This design was run with modified .lib files in place of the original ASAP7 PDK's. Gate delays, capacitances and power were changed (see the excerpt below), so these are not the results of the original ASAP7. The PDK's .lef, .gds and wire RC files are unchanged.

[src/rtl/regfile_multi.sv]
// Parametrised 1W/2R register file with write-first bypass and a post-reset clear sequencer.
// Optional hardwired-zero register 0 is enabled by defining ZERO_REG_EN.
module regfile_multi #(
    parameter int unsigned DATA_W = 32,
    parameter int unsigned ADDR_W = 5
) (
    input  logic              clk_i,
    input  logic              rst_i,
    input  logic              wr_en_i,
    input  logic [ADDR_W-1:0] wr_addr_i,
    input  logic [DATA_W-1:0] wr_data_i,
    input  logic              rd_en_1_i,
    input  logic [ADDR_W-1:0] rd_addr_1_i,
    output logic [DATA_W-1:0] rd_data_1_o,
    input  logic              rd_en_2_i,
    input  logic [ADDR_W-1:0] rd_addr_2_i,
    output logic [DATA_W-1:0] rd_data_2_o,
    output logic              busy_o
);

    localparam int unsigned DEPTH = 2 ** ADDR_W;
    localparam logic [ADDR_W-1:0] LastIdx = {ADDR_W{1'b1}};
    localparam logic [ADDR_W-1:0] PtrOne  = 1;

    typedef enum logic {
        StClear,
        StReady
    } state_e;

    state_e              state_q, state_d;
    logic [ADDR_W-1:0]   clr_ptr_q, clr_ptr_d;
    logic [DATA_W-1:0]   rd_data_1_q, rd_data_1_d;
    logic [DATA_W-1:0]   rd_data_2_q, rd_data_2_d;
    logic [DATA_W-1:0]   mem_q [DEPTH];

    logic                mem_we;
    logic [ADDR_W-1:0]   mem_waddr;
    logic [DATA_W-1:0]   mem_wdata;
    logic                wr_eff;
    logic [DATA_W-1:0]   rd_val_1, rd_val_2;

`ifdef ZERO_REG_EN
    // Register 0 is read-only zero: drop writes aimed at it.
    assign wr_eff = wr_en_i && (wr_addr_i != '0);
`else
    assign wr_eff = wr_en_i;
`endif

    // Write-first: a same-cycle write to the read address wins over the array.
    always_comb begin
        rd_val_1 = mem_q[rd_addr_1_i];
        rd_val_2 = mem_q[rd_addr_2_i];
        if (wr_eff && (wr_addr_i == rd_addr_1_i)) begin
            rd_val_1 = wr_data_i;
        end
        if (wr_eff && (wr_addr_i == rd_addr_2_i)) begin
            rd_val_2 = wr_data_i;
        end
`ifdef ZERO_REG_EN
        if (rd_addr_1_i == '0) begin
            rd_val_1 = '0;
        end
        if (rd_addr_2_i == '0) begin
            rd_val_2 = '0;
        end
`endif
    end

    always_comb begin
        state_d     = state_q;
        clr_ptr_d   = clr_ptr_q;
        rd_data_1_d = rd_data_1_q;
        rd_data_2_d = rd_data_2_q;
        mem_we      = 1'b0;
        mem_waddr   = wr_addr_i;
        mem_wdata   = wr_data_i;
        unique case (state_q)
            StClear: begin
                mem_we      = 1'b1;
                mem_waddr   = clr_ptr_q;
                mem_wdata   = '0;
                rd_data_1_d = '0;
                rd_data_2_d = '0;
                if (clr_ptr_q == LastIdx) begin
                    state_d   = StReady;
                    clr_ptr_d = '0;
                end else begin
                    clr_ptr_d = clr_ptr_q + PtrOne;
                end
            end
            StReady: begin
                mem_we = wr_eff;
                if (rd_en_1_i) begin
                    rd_data_1_d = rd_val_1;
                end
                if (rd_en_2_i) begin
                    rd_data_2_d = rd_val_2;
                end
            end
            default: begin
                state_d   = StClear;
                clr_ptr_d = '0;
            end
        endcase
    end

    always_ff @(posedge clk_i or posedge rst_i) begin
        if (rst_i) begin
            state_q     <= StClear;
            clr_ptr_q   <= '0;
            rd_data_1_q <= '0;
            rd_data_2_q <= '0;
        end else begin
            state_q     <= state_d;
            clr_ptr_q   <= clr_ptr_d;
            rd_data_1_q <= rd_data_1_d;
            rd_data_2_q <= rd_data_2_d;
        end
    end

    // Array has no reset; the clear sequencer zeroes it synchronously.
    always_ff @(posedge clk_i) begin
        if (mem_we) begin
            mem_q[mem_waddr] <= mem_wdata;
        end
    end

    assign rd_data_1_o = rd_data_1_q;
    assign rd_data_2_o = rd_data_2_q;
    assign busy_o      = (state_q == StClear);

endmodule

[config.mk]
export PLATFORM = asap7
export DESIGN_NAME = regfile_multi
export DESIGN_NICKNAME = d
export VERILOG_FILES = /design/src/rtl/regfile_multi.sv
export SDC_FILE = /design/constraint.sdc
export NUM_CORES = 1
export LEC_CHECK = 0
export ABC_AREA = 1
export ABC_CLOCK_PERIOD_IN_PS = 780
export BUFFER_PORTS_ARGS = -buffer_cell BUFx2_ASAP7_75t_R
export CAP_MARGIN = 10
export CORE_MARGIN = 2
export CORE_UTILIZATION = 49
export CORNER = WC
export CTS_CLUSTER_DIAMETER = 50
export DETAILED_ROUTE_END_ITERATION = 6
export PLACE_DENSITY = 0.67
export REMOVE_ABC_BUFFERS = 1
export SKIP_LAST_GASP = 1
export SLEW_MARGIN = 25
export SYNTH_ARGS = -nofsm -noshare
export SYNTH_HDL_FRONTEND = slang
export SYNTH_SLANG_ARGS = --single-unit
export TNS_END_PERCENT = 30
export WC_NLDM_LIB_FILES = /design/modified/asap7sc7p5t_AO_RVT_SS_nldm_211120.lib /design/modified/asap7sc7p5t_INVBUF_RVT_SS_nldm_220122.lib /design/modified/asap7sc7p5t_OA_RVT_SS_nldm_211120.lib /design/modified/asap7sc7p5t_SIMPLE_RVT_SS_nldm_211120.lib /design/modified/asap7sc7p5t_SEQ_RVT_SS_nldm_220123.lib
[constraint.sdc]
# times in ps, capacitances in fF
create_clock -name clk_i -period 780 [get_ports clk_i]
set_input_delay 195 -clock clk_i [delete_from_list [all_inputs] [get_ports clk_i]]
set_output_delay 195 -clock clk_i [all_outputs]
set_load 5 [all_outputs]
[asap7_excerpts/config.mk]
# Excerpt of asap7/config.mk
# The design's config.mk overrides what is set with ?=.
export DONT_USE_CELLS          = *x1p*_ASAP7* *xp*_ASAP7*
export DONT_USE_CELLS          += SDF* ICG*
export IO_PLACER_H             ?= M4
export IO_PLACER_V             ?= M5
export PLACE_DENSITY ?= 0.60
export MIN_ROUTING_LAYER       ?= M2
export MIN_CLK_ROUTING_LAYER   ?= M4
export MAX_ROUTING_LAYER       ?= M7
[asap7_excerpts/tech.lef]
# Excerpt of asap7/lef/asap7_tech_1x_201209.lef
LAYER M1
  TYPE ROUTING ;
  DIRECTION VERTICAL ;
  PITCH 0.036 ;
  WIDTH 0.018 ;
END M1
LAYER M2
  TYPE ROUTING ;
  DIRECTION HORIZONTAL ;
  WIDTH 0.018 ;
  PITCH 0.045 0.036 ;
END M2
LAYER M3
  TYPE ROUTING ;
  DIRECTION VERTICAL ;
  PITCH 0.036 ;
  WIDTH 0.018 ;
END M3
LAYER M4
  TYPE ROUTING ;
  DIRECTION HORIZONTAL ;
  PITCH 0.048 ;
  WIDTH 0.024 ;
END M4
LAYER M5
  TYPE ROUTING ;
  DIRECTION VERTICAL ;
  PITCH 0.048 ;
  WIDTH 0.024 ;
END M5
LAYER M6
  TYPE ROUTING ;
  DIRECTION HORIZONTAL ;
  PITCH 0.064 ;
  WIDTH 0.032 ;
END M6
LAYER M7
  TYPE ROUTING ;
  DIRECTION VERTICAL ;
  PITCH 0.064 ;
  WIDTH 0.032 ;
  TYPE ROUTING ;
  DIRECTION VERTICAL ;
END M7
# Excerpt of asap7/lef/asap7sc7p5t_28_R_1x_220121a.lef
SITE asap7sc7p5t
  CLASS CORE ;
  SIZE 0.054 BY 0.270 ;
END asap7sc7p5t
[asap7_excerpts/setRC.tcl]
# Excerpt of asap7/setRC.tcl
# kohm/um and fF/um, for estimates until the routed wires are extracted.
set_layer_rc -layer M2 -resistance 4.62311E-02 -capacitance 1.84542E-01
set_layer_rc -layer M3 -resistance 3.63251E-02 -capacitance 1.53955E-01
set_layer_rc -layer M4 -resistance 2.03083E-02 -capacitance 1.89434E-01
set_layer_rc -layer M5 -resistance 1.93005E-02 -capacitance 1.71593E-01
set_layer_rc -layer M6 -resistance 1.18619E-02 -capacitance 1.76146E-01
set_layer_rc -layer M7 -resistance 1.25311E-02 -capacitance 1.47030E-01
set_wire_rc -signal -resistance 3.23151E-02 -capacitance 1.73323E-01
set_wire_rc -clock -resistance 5.13971E-02 -capacitance 1.44549E-01
[asap7_excerpts/modified/cells.lib]
/* modified .lib (not the original values) */
/* Excerpt of the modified library that the flow read. It holds, for a selection of cell families,
   the type with the most total area after synthesis of the first run. Some cells of the worst setup
   path after synthesis of the first run are included. Some of that path's arcs have their delay
   table, with only the index points near the path's slews and loads. Further tables are examples,
   with their first few index points only. All files have the units and conditions of the first.
   Other cells, attributes and tables are omitted. */
/* /design/modified/asap7sc7p5t_AO_RVT_SS_nldm_211120.lib (modified) */
library (asap7sc7p5t_AO_RVT_SS_nldm_211120) {
  delay_model : table_lookup;
  capacitive_load_unit (1,ff);
  leakage_power_unit : "1pW";
  time_unit : "1ps";
  voltage_unit : "1V";
  nom_voltage : 0.63;
  lu_table_template (delay_template_7x7_x1) {
    variable_1 : input_net_transition;
    variable_2 : total_output_net_capacitance;
  }
  cell (AO21x1_ASAP7_75t_R) {
    area : 0.08748;
    leakage_power () {
      value : 2536.96;
    }
    pin (Y) {
      direction : output;
      function : "(A1 * A2) + (B)";
      timing () {
        related_pin : "A1";
        timing_sense : positive_unate;
        timing_type : combinational;
        cell_rise (delay_template_7x7_x1) {
          index_1 ("5, 10");
          index_2 ("0.72, 1.44, 2.88");
          values ( \
            "32.6254, 39.5679, 52.3586", \
            "34.295, 41.2416, 54.0305" \
          );
        }
      }
    }
    pin (A1) {
      direction : input;
      capacitance : 0.601972;
    }
    pin (A2) {
      direction : input;
      capacitance : 0.618055;
    }
    pin (B) {
      direction : input;
      capacitance : 0.619095;
    }
  }
}
/* /design/modified/asap7sc7p5t_INVBUF_RVT_SS_nldm_220122.lib (modified) */
library (asap7sc7p5t_INVBUF_RVT_SS_nldm_211120) {
  lu_table_template (delay_template_7x7_x1) {
    variable_1 : input_net_transition;
    variable_2 : total_output_net_capacitance;
  }
  cell (BUFx2_ASAP7_75t_R) {
    area : 0.0729;
    leakage_power () {
      value : 2451.67;
    }
    pin (Y) {
      direction : output;
      function : "A";
    }
    pin (A) {
      direction : input;
      capacitance : 0.55715;
    }
  }
  cell (BUFx3_ASAP7_75t_R) {
    area : 0.08748;
    pin (Y) {
      direction : output;
      function : "A";
      timing () {
        related_pin : "A";
        timing_sense : positive_unate;
        timing_type : combinational;
        cell_rise (delay_template_7x7_x1) {
          index_1 ("5, 10");
          index_2 ("2.88, 5.76, 11.52");
          values ( \
            "20.056, 25.342, 35.3332", \
            "21.4435, 26.7398, 36.7356" \
          );
        }
      }
    }
    pin (A) {
      direction : input;
      capacitance : 0.646478;
    }
  }
  cell (INVx1_ASAP7_75t_R) {
    area : 0.04374;
    leakage_power () {
      value : 1032.45;
    }
    pin (Y) {
      direction : output;
      function : "!A";
      timing () {
        related_pin : "A";
        timing_sense : negative_unate;
        timing_type : combinational;
        cell_fall (delay_template_7x7_x1) {
          index_1 ("20, 40");
          index_2 ("0.72, 1.44, 2.88");
          values ( \
            "13.5877, 17.6085, 24.7439", \
            "18.3222, 24.0042, 32.5627" \
          );
        }
      }
    }
    pin (A) {
      direction : input;
      capacitance : 0.665581;
    }
  }
}
/* /design/modified/asap7sc7p5t_OA_RVT_SS_nldm_211120.lib (modified) */
library (asap7sc7p5t_OA_RVT_SS_nldm_211120) {
  lu_table_template (delay_template_7x7_x1) {
    variable_1 : input_net_transition;
    variable_2 : total_output_net_capacitance;
  }
  power_lut_template (power_template_7x7_x1) {
    variable_1 : input_transition_time;
    variable_2 : total_output_net_capacitance;
  }
  cell (OAI21x1_ASAP7_75t_R) {
    area : 0.11664;
    leakage_power () {
      value : 1603.74;
    }
    pin (Y) {
      direction : output;
      function : "(!A1 * !A2) + (!B)";
      timing () {
        related_pin : "A2";
        timing_sense : negative_unate;
        timing_type : combinational;
        cell_fall (delay_template_7x7_x1) {
          index_1 ("20, 40");
          index_2 ("0.72, 1.44, 2.88");
          values ( \
            "17.6062, 21.535, 28.9479", \
            "22.2849, 26.8203, 35.149" \
          );
        }
      }
      internal_power () {
        related_pin : "B";
        when : "(!A1 * A2)";
        rise_power (power_template_7x7_x1) {
          index_1 ("5, 10");
          index_2 ("0.72, 1.44");
          values ( \
            "0.221266, 0.224035", \
            "0.217333, 0.220096" \
          );
        }
      }
    }
    pin (A1) {
      direction : input;
      capacitance : 0.976828;
    }
    pin (A2) {
      direction : input;
      capacitance : 0.830649;
    }
    pin (B) {
      direction : input;
      capacitance : 1.10918;
    }
  }
}
/* /design/modified/asap7sc7p5t_SIMPLE_RVT_SS_nldm_211120.lib (modified) */
library (asap7sc7p5t_SIMPLE_RVT_SS_nldm_211120) {
  lu_table_template (delay_template_7x7_x1) {
    variable_1 : input_net_transition;
    variable_2 : total_output_net_capacitance;
  }
  power_lut_template (power_template_7x7_x1) {
    variable_1 : input_transition_time;
    variable_2 : total_output_net_capacitance;
  }
  cell (AND3x1_ASAP7_75t_R) {
    area : 0.08748;
    leakage_power () {
      value : 2563.26;
    }
    pin (Y) {
      direction : output;
      function : "(A * B * C)";
      timing () {
        related_pin : "A";
        timing_sense : positive_unate;
        timing_type : combinational;
        cell_rise (delay_template_7x7_x1) {
          index_1 ("20, 40");
          index_2 ("0.72, 1.44");
          values ( \
            "46.2087, 53.6633", \
            "53.6513, 61.0824" \
          );
        }
      }
    }
    pin (A) {
      direction : input;
      capacitance : 0.548668;
    }
    pin (B) {
      direction : input;
      capacitance : 0.511133;
    }
    pin (C) {
      direction : input;
      capacitance : 0.510343;
    }
  }
  cell (NAND2x1_ASAP7_75t_R) {
    area : 0.08748;
    leakage_power () {
      value : 1601.24;
    }
    pin (Y) {
      direction : output;
      function : "(!A) + (!B)";
      timing () {
        related_pin : "B";
        timing_sense : negative_unate;
        timing_type : combinational;
        cell_rise (delay_template_7x7_x1) {
          index_1 ("5, 10, 20, 40, 80");
          index_2 ("0.72, 1.44, 2.88");
          values ( \
            "10.8895, 15.198, 23.487", \
            "12.2858, 16.6437, 24.9594", \
            "15.4422, 19.6413, 28.0429", \
            "20.3328, 25.8612, 34.5158", \
            "27.0803, 34.5947, 46.3104" \
          );
        }
      }
    }
    pin (A) {
      direction : input;
      capacitance : 1.06363;
    }
    pin (B) {
      direction : input;
      capacitance : 1.06311;
    }
  }
  cell (NOR2x1_ASAP7_75t_R) {
    area : 0.08748;
    leakage_power () {
      value : 2231.67;
    }
    pin (Y) {
      direction : output;
      function : "(!A * !B)";
      timing () {
        related_pin : "B";
        timing_sense : negative_unate;
        timing_type : combinational;
        cell_fall (delay_template_7x7_x1) {
          index_1 ("10, 20, 40, 80");
          index_2 ("0.72, 1.44");
          values ( \
            "13.0466, 17.153", \
            "17.0052, 21.2091", \
            "22.6575, 28.3819", \
            "30.6833, 38.7428" \
          );
        }
      }
      internal_power () {
        related_pin : "B";
        rise_power (power_template_7x7_x1) {
          index_1 ("5, 10");
          index_2 ("0.72, 1.44");
          values ( \
            "0.127135, 0.128985", \
            "0.123726, 0.125945" \
          );
        }
      }
    }
    pin (A) {
      direction : input;
      capacitance : 0.770968;
    }
    pin (B) {
      direction : input;
      capacitance : 0.783636;
    }
  }
  cell (OR3x1_ASAP7_75t_R) {
    area : 0.08748;
    leakage_power () {
      value : 1297.88;
    }
    pin (Y) {
      direction : output;
      function : "(A) + (B) + (C)";
      timing () {
        related_pin : "A";
        timing_sense : positive_unate;
        timing_type : combinational;
        cell_rise (delay_template_7x7_x1) {
          index_1 ("5, 10, 20");
          index_2 ("0.72, 1.44");
          values ( \
            "20.9834, 26.2992", \
            "22.8856, 28.2276", \
            "26.6793, 31.9929" \
          );
        }
      }
    }
    pin (A) {
      direction : input;
      capacitance : 0.67549;
    }
    pin (B) {
      direction : input;
      capacitance : 0.628411;
    }
    pin (C) {
      direction : input;
      capacitance : 0.629052;
    }
  }
  cell (TIEHIx1_ASAP7_75t_R) {
    area : 0.04374;
    leakage_power () {
      value : 1.95234;
    }
    pin (H) {
      direction : output;
      function : "1";
    }
  }
  cell (XOR2x2_ASAP7_75t_R) {
    area : 0.16038;
    leakage_power () {
      value : 3489.02;
    }
    pin (Y) {
      direction : output;
      function : "(A * !B) + (!A * B)";
      timing () {
        related_pin : "A";
        timing_sense : positive_unate;
        timing_type : combinational;
        when : "!B";
        cell_rise (delay_template_7x7_x1) {
          index_1 ("5, 10, 20");
          index_2 ("1.44, 2.88");
          values ( \
            "26.5652, 31.4754", \
            "27.7366, 32.6362", \
            "29.7544, 34.6539" \
          );
        }
      }
    }
    pin (A) {
      direction : input;
      capacitance : 0.83031;
    }
    pin (B) {
      direction : input;
      capacitance : 0.883133;
    }
  }
}
/* /design/modified/asap7sc7p5t_SEQ_RVT_SS_nldm_220123.lib (modified) */
library (asap7sc7p5t_SEQ_RVT_SS_nldm_220123) {
  lu_table_template (delay_template_7x7) {
    variable_1 : input_net_transition;
    variable_2 : total_output_net_capacitance;
  }
  power_lut_template (passive_power_template_7x1) {
    variable_1 : input_transition_time;
  }
  cell (DFFHQNx1_ASAP7_75t_R) {
    area : 0.2916;
    leakage_power () {
      value : 5289.04;
    }
    pin (QN) {
      direction : output;
      function : "IQN";
      timing () {
        related_pin : "CLK";
        timing_sense : non_unate;
        timing_type : rising_edge;
        cell_rise (delay_template_7x7) {
          index_1 ("5, 10, 20");
          index_2 ("0.72, 1.44");
          values ( \
            "71.6492, 79.5961", \
            "73.5285, 81.47", \
            "77.3559, 85.2923" \
          );
        }
      }
    }
    pin (CLK) {
      direction : input;
      capacitance : 0.442172;
      internal_power () {
        when : "(!D * !QN)";
        fall_power (passive_power_template_7x1) {
          index_1 ("5, 10, 20");
          values ( \
            "0.270781, 0.269519, 0.267061" \
          );
        }
      }
    }
    pin (D) {
      direction : input;
      capacitance : 0.519479;
    }
    ff (IQN,IQNN) {
      clocked_on : "CLK";
      next_state : "!D";
    }
  }
}
Results with the modified .lib:
### Cells and area after synthesis of the first run, for the excerpt's cell types

Cells by type:

| cell | count | total area (um^2) |
|---|---|---|
| DFFHQNx1 | 1024 | 298.598 |
| OAI21x1 | 1758 | 205.053 |
| NOR2x1 | 1798 | 157.289 |
| AO21x1 | 1128 | 98.677 |
| NAND2x1 | 752 | 65.785 |
| BUFx2 | 645 | 47.020 |
| INVx1 | 674 | 29.481 |
| AND3x1 | 158 | 13.822 |
| BUFx3 | 144 | 12.597 |
| OR3x1 | 86 | 7.523 |
| XOR2x2 | 13 | 2.085 |
| TIEHIx1 | 1 | 0.044 |
| other types (20) | 754 | 124.017 |
| all cells | 8935 | 1061.993 |

### Slew, load and delay along the worst setup path after synthesis of the first run

Ideal clock, no wire load.

| launch | value |
|---|---|
| kind | input -> register |
| arrival at the input port | 195.0 ps |

Arcs:

| cell | arc | transitions | input slew (ps) | fanout | load (fF) | cell delay (ps) | arrival at the output (ps) |
|---|---|---|---|---|---|---|---|
| BUFx3 | A->Y | rise->rise | 0.0 | 8 | 4.87 | 22.3 | 217.3 |
| INVx1 | A->Y | rise->fall | 23.1 | 2 | 1.20 | 17.2 | 234.5 |
| BUFx3 | A->Y | fall->fall | 18.1 | 10 | 5.57 | 30.1 | 264.6 |
| BUFx2 | A->Y | fall->fall | 20.4 | 10 | 5.43 | 35.3 | 299.9 |
| BUFx2 | A->Y | fall->fall | 26.8 | 10 | 9.51 | 45.3 | 345.2 |
| NAND2x1 | B->Y | fall->rise | 42.3 | 1 | 0.55 | 19.4 | 364.6 |
| AND3x1 | A->Y | rise->rise | 25.9 | 1 | 0.78 | 49.1 | 413.6 |
| NOR2x1 | B->Y | rise->fall | 27.6 | 1 | 0.97 | 20.8 | 434.4 |
| OAI21x1 | A1->Y | fall->rise | 23.7 | 1 | 0.83 | 25.1 | 459.5 |
| OAI21x1 | A2->Y | rise->fall | 32.6 | 1 | 0.83 | 21.2 | 480.7 |
| OAI21x1 | A2->Y | fall->rise | 31.7 | 1 | 1.06 | 27.9 | 508.7 |
| NAND2x1 | B->Y | rise->fall | 35.7 | 1 | 1.06 | 16.7 | 525.4 |
| NAND2x1 | B->Y | fall->rise | 18.4 | 1 | 0.52 | 13.8 | 539.2 |

| end of the path | value |
|---|---|
| arrival time | 539.2 ps |
| required time | 743.0 ps |
| slack | 203.8 ps |

Results with the modified .lib:
==> results summary, run 1 <==
The run finished, with violations left. The floorplan has 171 rows. The count of unique library cells instantiated by Yosys is 32. The area fraction of the dominant cell type after synthesis came out at 28.1%. Ranked by total cell area, the synthesized netlist is headed by DFFHQNx1 28%, OAI21x1 19%, NOR2x1 15%, AO21x1 9.3%, NAND2x1 6.2%. The total wirelength of the detailed-routed design came out at 33300 um. The first routing iteration left 1457 violations.

The worst path needs 731 ps of the cycle, external delays included. The synthesized netlist cell count came out at 8935. The remaining routing DRC violations is 0. The global routing usage on M3 is 31.5%. The fill cell instance count of the final layout came out at 11.0k.

The worst hold path belongs to the class primary input to async pin. The number of vias per cell after detailed routing came out at 9.02. The total of buffers placed on input and output ports is 116.

The CTS tree is built. The die extent in y came out at 50.6 um. The combined global-route utilization of all metal layers came out at 15.1%. By count the netlist is led by 1798 x NOR2x1, 1758 x OAI21x1, 1128 x AO21x1, 1024 x DFFHQNx1, 752 x NAND2x1. The number of buffers on the longest clock path is 3. The clock latency at the later pin of the worst-skew pair came out at 111 ps. The power per unit of standard cell area came out at 2480 nW/um^2.

The type of the setup path with the least slack is primary input to flop. The half-perimeter wire length after placement is 20000 um. The netlist area before placement came out at 1060 um^2. Dividing the final minimum period by the clock period gives 93.8%. The maximum net fanout on the critical path came out at 80. The post-synthesis register bit count came out at 1094. The max-slew violation total from the final report is 28. The final estimated routing congestion in global placement came out at 0.596.

The critical path startpoint category is a primary input. The number of top-level design ports is 117. The first TritonRoute pass finished after 6 iterations. In this run, post-CTS hold repair placed 0 buffers. Setup violations remaining at the end of the flow were counted as 0. The area inside the core boundary is 2150 um^2. The most used flip-flop cell after synthesis is DFFHQNx1. The average instance area after synthesis is 0.119 um^2.

Setup repair after global routing left no endpoint under its margin. The number of maximum-capacitance constraint violations came out at 0. Detailed routing inserted a total of 82.8k vias. The total chip power came out at 2.72 mW. The number of global-route vias before repair came out at 69.9k. The portion of the post-synthesis area used by sequential elements is 30.6%. The worst slack on hold paths is 96.6 ps. CTS built an H-tree with a depth of 2. The maximum VDD drop is 2.28 mV. The global routing usage on M2 came out at 35.3%. The count of cells resized by post-cts repair came out at 0. The pin count of the biggest net entering global routing is 149. The biggest area contributor in the post-synthesis netlist is DFFHQNx1.

The total die area is 2560 um^2. The flip-flop and latch area came out at 325 um^2. M2 is the most crowded layer. The wire length on M2 came out at 11200 um.

The total CTS buffers is 60. The total number of nets in the final design came out at 8751. The required time of the critical path came out at 872 ps. The length of routed M3 wiring is 16300 um.

The area growth from synthesis to layout is 3.10%. At the end of the flow the core is filled with cells to 51.0%. The final number of hold-violating endpoints was 0. The leakage power is 17800 nW. In the final layout, the share of cells above drive strength 1 is 9.47%.

In this run the tightest slew margin relative to its limit is -11.5%. 0 antenna diodes ended up in the layout. The starting density of the core came out at 49.5%. The slew at the pin with the worst max-slew slack is 357 ps.

The root buffer cell chosen for the clock tree is BUFx16f. The M4 track utilization from global routing came out at 3.76%. The number of sinks driven by the clock tree is 1094.

The worst clock skew came out at 14.0 ps. The global-route wire length before repair is 46500 um. The maximum operating frequency came out at 1.37 GHz.

The post-detailed-route wirelength per cell is 3.62 um. The number of setup buffers added after CTS is 0. The sum of overflow across all layers after global routing came out at 0. The warning count from the yosys run is 1. In this run the remaining antenna-violating nets after routing total 0. The share of async-settable or async-resettable flops after synthesis came out at 6.40%. The routed design uses 4910 um of M4 wire. The chip width came out at 50.6 um.

The data arrival time of the critical path came out at 823 ps. The most common cell in the synthesized netlist is NOR2x1. The final reports fail on slew limit.

Summing all multi-input logic gate instances after layout gives 639 um^2. The post-CTS clock slew at the launch and capture registers of the worst setup and hold paths came out at 18 ps. STA classifies the critical path endpoint as a flop.
-- stage by stage --
| step | cells | TNS [ps] | area (um^2) | worst slack (ps) |
|---|---|---|---|---|
| after floorplan | 8154 | -1173380 | 997 | -2011 |
| after global placement | 9044 | 0 | 1060 | 41.2 |
| after detailed placement | 9051 | 0 | 1060 | 38.1 |
| after CTS | 9165 | 0 | 1090 | 87.6 |
| after global routing | 9179 | 0 | 1090 | 65.2 |
| final | 9179 | 0 | 1090 | 48.6 |
-- worst max-delay path, stage by stage --
cell and delay (ps):
BUFx8 30, BUFx24 37, BUFx24 53, BUFx24 44
OA211x2 179, NOR2x1 25, NOR2x1 22, NOR2x1 24
OAI21x1 22, NAND2x1 23, NAND2x1 15
-- layer usage --
layer,share of wire (%),vias to the layer above
M7,0,-
M6,0.072,0
M5,2.5,11
M4,15,531
M3,49,7013
M2,34,46600
M1,-,28700
-- final timing paths --
| kind | start | end | slack (ps) | cells past startpoint |
|---|---|---|---|---|
| worst max-delay path | rd_addr_1_i[1] | rd_data_1_o[16] | 49 | 11 |
| worst min-delay path | rst_i | rd_data_2_o[11] | 97 | 2 |
| worst max register to register | state_q | mem_q[17][30] | 69 | 7 |
| worst min register to register | mem_q[13][10] | mem_q[13][10] | 103 | 1 |
| max in group asynchronous | rst_i | rd_data_1_o[22] | 477 | 5 |
| min in group clk_i | mem_q[13][10] | mem_q[13][10] | 103 | 1 |
-- area by class of cell --
type	count	share of cell area (%)
multi-input combinational	6311	58.4
inverter	679	2.77
clock inverter	28	0.232
timing repair buffer	483	4.73
clock buffer	86	2.77
tap	428	1.14
tie	70	0.280
sequential	1094	29.7
-- state kept, by name, indices dropped and copies added (netlist names) --
signal	cells
clr_ptr_q	5
mem_q	1024
rd_data_1_o	32
rd_data_2_o	32
state_q	1
-- report_power, final --
group          total (mW)  internal [mW]  switching (mW)  leakage [nW]
Combinational       0.772          0.247           0.513         12000
Sequential          0.996          0.886           0.105          4890
Clock               0.950          0.439           0.509           919
Total                2.72           1.57            1.13         17800
-- cell families (layout without fill, tap and decap cells) --
| family | after synthesis | after routing | share of synthesized area (%) |
|---|---|---|---|
| AO/OA/AOI/OAI | 3256 | 3256 | 33.3 |
| other | 1 | 70 | 0.00412 |
| buffers and inverters | 1529 | 1276 | 9.19 |
| XOR/XNOR | 14 | 14 | 0.211 |
| flip-flops | 1094 | 1094 | 30.6 |
| AND/OR/NAND/NOR | 3041 | 3041 | 26.7 |
-- cell usage in the layout (no fill, tap or decap), types with 3 or more instances in the layout --
cell type,n
INVx4,17
BUFx3,81
BUFx2,251
AO21x1,1128
NOR2x1,1798
NAND3x1,210
BUFx12f,7
BUFx4,3
NAND2x1,752
INVx2,15
DFFASRHQNx1,70
BUFx5,48
XOR2x2,13
AO21x2,41
OAI21x1,1758
TIEHIx1,70
BUFx8,17
AOI211x1,144
BUFx6f,59
DFFHQNx1,1024
INVx1,662
NAND2x2,26
OA211x2,44
OA21x2,80
BUFx4f,3
AND3x1,158
BUFx16f,9
AOI21x1,61
INVx3,8
NOR2x2,6
BUFx24,67
BUFx10,24
OR3x1,86
Note: power is estimated with default switching activity, not from simulation.
==> run 2: changes to the inputs <==
- CORE_ASPECT_RATIO: default -> 1.25
- CORE_UTILIZATION: 49 -> 45
- PLACE_DENSITY: 0.67 -> default
Results with the modified .lib:
==> run 2 against run 1 <==
  * The flow now finishes without violations
  * Clock skew decreased by 0.46 ps
  * Cell count is 0.80% higher
  * Maximum frequency increased by 2.2%
  * Combinational power is essentially flat
  * Routed wire length increased by 3.2%
  * Sequential share of layout area hardly changed
  * Global-route usage fell by 0.73 points
  * Largest cell class unchanged
==> results summary, run 2 (synthesized netlist as in run 1, its figures left out) <==
By startpoint and endpoint, the worst setup path is classified as flop to flop. Setup repair after global routing left no endpoint under its margin. The total of buffers placed on input and output ports came out at 116. The total wirelength of the detailed-routed design is 34300 um. The commonest non-fill, non-tap cell in the layout is NOR2x1. Combinational logic burns 28.6% of the power. The depth of the worst register-to-register path is 10. The placement-stage worst setup slack came out at 37.2 ps. Detailed routing inserted a total of 82.0k vias. The clock latency at the later pin of the worst-skew pair came out at 112 ps. The class of the worst hold path is flop to flop. The startpoint identified for the worst hold timing path is mem_q[9][18]. For this run, the detailed router's first-pass iteration total came to 6. The clock tree synthesis step divided the H-tree into 2 levels. The worst slack on hold paths came out at 101 ps.

The fill cell instance count of the final layout came out at 12.2k. The register-to-register setup slack came out at 64 ps. The part of the total power dissipated in sequential elements is 36.9%. Power spread over the standard cell area amounts to 2460 nW/um^2.

The clock period could shrink to 716 ps. The headroom to the max-slew limit came out at 9.45%. The slew at the pin with the worst max-slew slack came out at 290 ps. The worst setup slack after layout is 64.4 ps. After floorplanning, the core was sized to cover 2340 um^2. Counting along the longest clock path gives a buffer depth of 3.

Max-cap violations in this run came to 0. The count of cells resized by post-cts repair is 0. The leakage power is 17800 nW. The cell depth of the worst hold path came out at 1. The worst setup path is launched from a flop. The data arrival time of the critical path is 789 ps. TritonCTS built the clock tree.

The final estimated routing congestion in global placement is 0.591. The maximum net fanout on the critical path came out at 59. Dividing the detail-routed wire length by the instance count gives 3.71 um. The number of sinks driven by the clock tree came out at 1094. The net switching power came out at 1.12 mW.

The endpoint identified for the worst register-to-register timing path is mem_q[19][18]. The chip width came out at 47.5 um. The final number of hold-violating endpoints is 0. Based on the critical path, the design can be clocked at up to 1.40 GHz.

The starting density of the core is 45.4%. The flow ran to the end, and the final reports show no timing, DRC or antenna violations. The number of global-route vias before repair came out at 70.0k. The number of top-level design ports is 117. The top cell types in the final layout, fill and taps aside, are 1798 x NOR2x1, 1758 x OAI21x1, 1128 x AO21x1. Using the TritonRoute via totals, the vias-per-cell ratio works out to 8.87. The required time of the critical path is 854 ps.

The area growth from synthesis to layout came out at 3.20%. The maximum VDD drop came out at 2.03 mV. The global-route wire length before repair is 47800 um.

The sum of overflow across all layers after global routing came out at 0. The number of buffers added for setup after CTS came out at 0. The register with the most flip-flops in the layout has 1024 of them. Cell internal power was estimated by the tool at 1.56 mW. Once detailed placement completed, the half-perimeter wirelength came to 20800 um. mem_q holds more flip-flops than any other register.

The cell sitting at the root of the clock tree is a BUFx16f. The share of the cycle needed by the critical path after routing is 91.7%. The combined global-route utilization of all metal layers came out at 14.3%. The die extent in y is 58.3 um. The initial detailed-routing violation count is 1551. The proportion of layout cells with a drive suffix above 1 is 9.47%. Across the routed clock network, the largest skew measured is 13.5 ps. STA classifies the critical path endpoint as a flop. The total number of nets in the final design is 8753. Entering global routing, the biggest net connects 110 pins. The number of placement rows is 200. The remaining routing DRC violations came out at 0.

In this run the critical register-to-register path is launched from state_q. The final setup violation count came out at 0. The max-slew violation total from the final report was 0. The hold path endpoint is mem_q[9][18]. The number of inserted diodes is 0. Buffers inserted during clock tree synthesis total 59. The die covers 2770 um^2. The switching fraction of total power is 41.6%. The number of hold buffers added after CTS came out at 0. In this run the remaining antenna-violating nets after routing total 0. The share of power burned in the clock network is 34.4%. Clock-pin slew was measured on the worst setup and hold paths at 19 ps.
## run 2: cell types whose count changed in the layout (fill, tap and decap cells not counted), sizes merged
cell	delta
INV	-3
BUF	+3
## run 2: layout make-up
type / instances / area (um^2) / area share [%]
Sequential cell: 1094 / 325 / 29.7
Tie cell: 70 / 3.06 / 0.279
Timing Repair Buffer: 486 / 51.9 / 4.73
Tap cell: 501 / 14.6 / 1.33
Inverter: 679 / 30.4 / 2.77
Clock inverter: 25 / 2.41 / 0.219
Clock buffer: 86 / 29.3 / 2.68
Multi-Input combinational cell: 6311 / 639 / 58.3
## run 2: power groups by stage
stage                     Sequential (mW)  Clock, mW  Combinational [mW]
after floorplan                      1.00          0               0.677
after global placement               1.01          0               0.755
after detailed placement             1.02          0               0.761
after CTS                           0.995      0.926               0.763
after global routing                 1.00      0.967               0.806
final                               0.995      0.927               0.771
## run 2: worst max-delay path, cell delays in order, from the launching register on
cell,delay [ps]
DFFASRHQNx1,97
BUFx5,56
INVx4,40
NOR2x2,27
AO21x2,74
INVx2,29
AND3x1,112
BUFx10,78
NAND2x2,21
BUFx3,62
OAI21x1,40
## run 2: worst max-delay path by stage
stage                              start         endpoint  slack, ps
final                            state_q    mem_q[19][18]         64
after global routing             state_q     mem_q[19][1]         50
after CTS                        state_q    mem_q[19][18]         78
after detailed placement  rd_addr_2_i[1]   rd_data_2_o[5]         37
after global placement    rd_addr_2_i[1]   rd_data_2_o[5]         30
after floorplan           rd_addr_1_i[0]  rd_data_1_o[19]      -2011
## run 2: layer usage
layer / wire length, um / global-route usage, % / part of all wire [%]
M5: 875 / 2.41 / 2.5
M3: 17500 / 31.0 / 51
M6: 3 / 0 / 0.0087
M2: 11900 / 32.5 / 35
M7: 22 / 0.0675 / 0.064
M4: 4030 / 3.20 / 12
## run 2: stage by stage
step / setup TNS [ps] / utilization [%] / instance area (um^2) / cells / total power [mW]
after CTS: 0 / 46.7 / 1090 / 9243 / 2.68
after detailed placement: 0 / 45.3 / 1060 / 9132 / 1.78
after global placement: 0 / 45.3 / 1060 / 9129 / 1.77
final: 0 / 46.8 / 1100 / 9252 / 2.69
after floorplan: -1173380 / - / 997 / 8154 / 1.68
after global routing: 0 / 46.8 / 1100 / 9252 / 2.78
==> run 3: changes to the inputs <==
- ABC_CLOCK_PERIOD_IN_PS: 780 -> 870
- CORE_MARGIN: 2 -> 1
- clock period: 780 -> 870 ps (I/O delays scaled with it)
Results with the modified .lib:
==> run 3 against run 2 <==
  * Count of clock-buffer cells in the layout fell by 1
  * Global-route usage rose by 1.3 points
  * Critical path depth fell by 2
  * Maximum frequency fell by 5.3%
  * Worst hold slack gained 0.26 ps
  * Via count increased by 0.46%
  * Core utilization is 0.11 points lower
  * Die area shrank 7.5%
  * Sequential cell count unchanged
  * Clock skew decreased by 1.8 ps
  * Cell count is essentially flat
==> results summary, run 3 (synthesized netlist as in run 1, its figures left out) <==
Once detail routing completed, the nets flagged for antenna violations numbered 0. The busiest metal layer after global routing is M2. The number of iterations in the first detailed-routing pass came out at 4.

The initial detailed-routing violation count came out at 1506. The H-tree depth came out at 2. OpenSTA, run right after detailed placement, puts the worst setup slack at 101 ps.

The post-detailed-route wirelength per cell is 3.72 um. On the final layout, the worst clock skew is 11.7 ps. The critical path in this run is classified as flop to flop. The final setup violation count is 0. After floorplanning, the core was divided into 200 placement rows.

The slew at the pin with the worst max-slew slack is 259 ps. The area of the multi-input gates came out at 639 um^2. Buffers added to address setup during post-CTS repair amount to 0. The cell area after placement is 1060 um^2. The total die area came out at 2560 um^2.

Leaving out fill and tap cells, the most frequent cell in the layout is NOR2x1. In the layout the commonest cells are 1798 x NOR2x1, 1758 x OAI21x1, 1128 x AO21x1. STA puts the critical path data arrival time at 848 ps. The M4 track utilization from global routing is 2.56%. Across the run, the number of max-cap violations was 0. Across all hold checks on the routed design, the worst slack comes to 102 ps. The fill cell instance count of the final layout is 12.0k. The starting density of the core came out at 45.3%. In this run the worst hold path is classified as flop to flop. The combined global-route utilization of all metal layers is 15.6%. The die is 56.3 um tall. Setup repair after global routing left no endpoint under its margin. The final critical path time including I/O delays and setup is 755 ps. Routability-driven placement finished with a final weighted congestion of 0.586.

The worst setup slack after layout came out at 115 ps. The chip width is 45.5 um. The remaining routing DRC violations is 0. The critical path startpoint category is a flop. The number of flip-flops in the largest register is 1024. The flip-flop and latch area is 325 um^2. The clock latency at the later pin of the worst-skew pair came out at 106 ps. For the worst setup path, the data required time is 963 ps. The maximum operating frequency came out at 1.32 GHz. The count of cells resized by post-cts repair came out at 0.

The register name with the most flops is mem_q. The register-to-register setup slack is 115 ps. The endpoint identified for the worst register-to-register timing path is mem_q[13][14]. The number of inserted diodes is 0. Using the TritonRoute via totals, the vias-per-cell ratio works out to 8.91. The area inside the core boundary is 2340 um^2. The vias after detailed routing came out at 82.4k.

The total of buffers placed on input and output ports is 116. The element type at the critical path end is a flop. The power per unit of standard cell area is 2200 nW/um^2. The number of sinks driven by the clock tree is 1094.

The worst register-to-register path begins at state_q. The worst hold path begins at mem_q[21][8]. In this run the count of I/O pins placed on the die edge is 117. The worst-case IR drop observed on VDD is 1.71 mV. The run finished with clean final reports. The total CTS buffers is 59. Of the available clock period, the critical path in the final layout requires 86.8%. The number of hold buffers added after CTS was 0. The number of buffers on the longest clock path is 3.

Along the worst hold path, the cell count comes to 1. The finished cells cover 1090 um^2. The sum of overflow across all layers after global routing is 0. The post-CTS clock slew at the launch and capture registers of the worst setup and hold paths came out at 19 ps. The maximum net fanout on the critical path is 21. The path with the worst hold slack has its endpoint at mem_q[21][8]. The global routing usage on M3 came out at 34.3%. Entering global routing, the biggest net connects 100 pins.

The leakage power is 17700 nW. The half-perimeter wire length after placement came out at 20900 um. In this run the clock root is driven by a BUFx16f. After the flow finishes, the layout carries non-filler instances totaling 9246.

The final number of hold-violating endpoints came out at 0. The count of placed standard cells including taps is 9114. The first global-routing pass estimated 47600 um of wire. Relative to the synthesized area, the layout overhead comes to 3.08%. The total number of nets in the final design came out at 8748.

Counting cells, the worst reg-to-reg path comes to 8. The number of global-route vias before repair is 69.9k. The total wirelength of the detailed-routed design is 34400 um. The max-slew violation total from the final report came out at 0.

The CTS tree is built. The headroom to the max-slew limit came out at 18.9%. The total negative slack for setup checks is 0 ps.

The global routing usage on M2 is 35.9%. Cells with a size suffix above 1 make up 9.41% of the layout.
## run 3: changes by cell type in the layout (fill, tap and decap cells not counted), sizes merged
cell     previous run  this run
INV               702       703
BUF               572       566
CKINVDC             2         1
## run 3: worst max path at each step
stage | end | from | slack (ps)
2_1_floorplan | rd_data_1_o[19] | rd_addr_1_i[0] | -1944
3_5_place_dp | mem_q[18][29] | wr_addr_i[3] | 101
5_1_grt | mem_q[13][14] | state_q | 111
4_1_cts | mem_q[28][29] | state_q | 132
6_report | mem_q[13][14] | state_q | 115
3_3_place_gp | mem_q[18][29] | wr_addr_i[3] | 104
## run 3: layout make-up
type | instances | share of cell area (%)
multi-input cells | 6311 | 58.4
clock inverters | 25 | 0.176
well taps | 501 | 1.33
clock buffers | 85 | 2.65
flip-flops and latches | 1094 | 29.7
repair buffers | 481 | 4.69
inverters | 679 | 2.78
tie cells | 70 | 0.280
## run 3: power breakdown
group / leakage [nW] / total (mW) / internal [mW] / switching (mW)
registers: 4890 / 0.893 / 0.795 / 0.0932
clock network: 868 / 0.821 / 0.376 / 0.444
logic: 12000 / 0.695 / 0.221 / 0.462
total: 17700 / 2.41 / 1.39 / 0.999
## run 3: per-layer routing
metal,routed length (um),vias up
M7,5,-
M6,9,4
M5,893,11
M4,3840,488
M3,17700,6004
M2,12000,47200
M1,-,28700
## run 3: stage by stage
step	util, %	total power [mW]
floorplan	-	1.51
global placement	45.0	1.59
detailed placement	45.1	1.59
CTS	46.5	2.40
global route	46.7	2.48
finish	46.7	2.41
## run 3: critical path, stage by stage, from the launching register on
cell	delay, ps
DFFASRHQNx1	116
INVx4	50
BUFx3	96
AO21x2	91
NOR2x2	84
NAND2x2	123
BUFx6f	56
NOR2x1	32
AO21x2	55
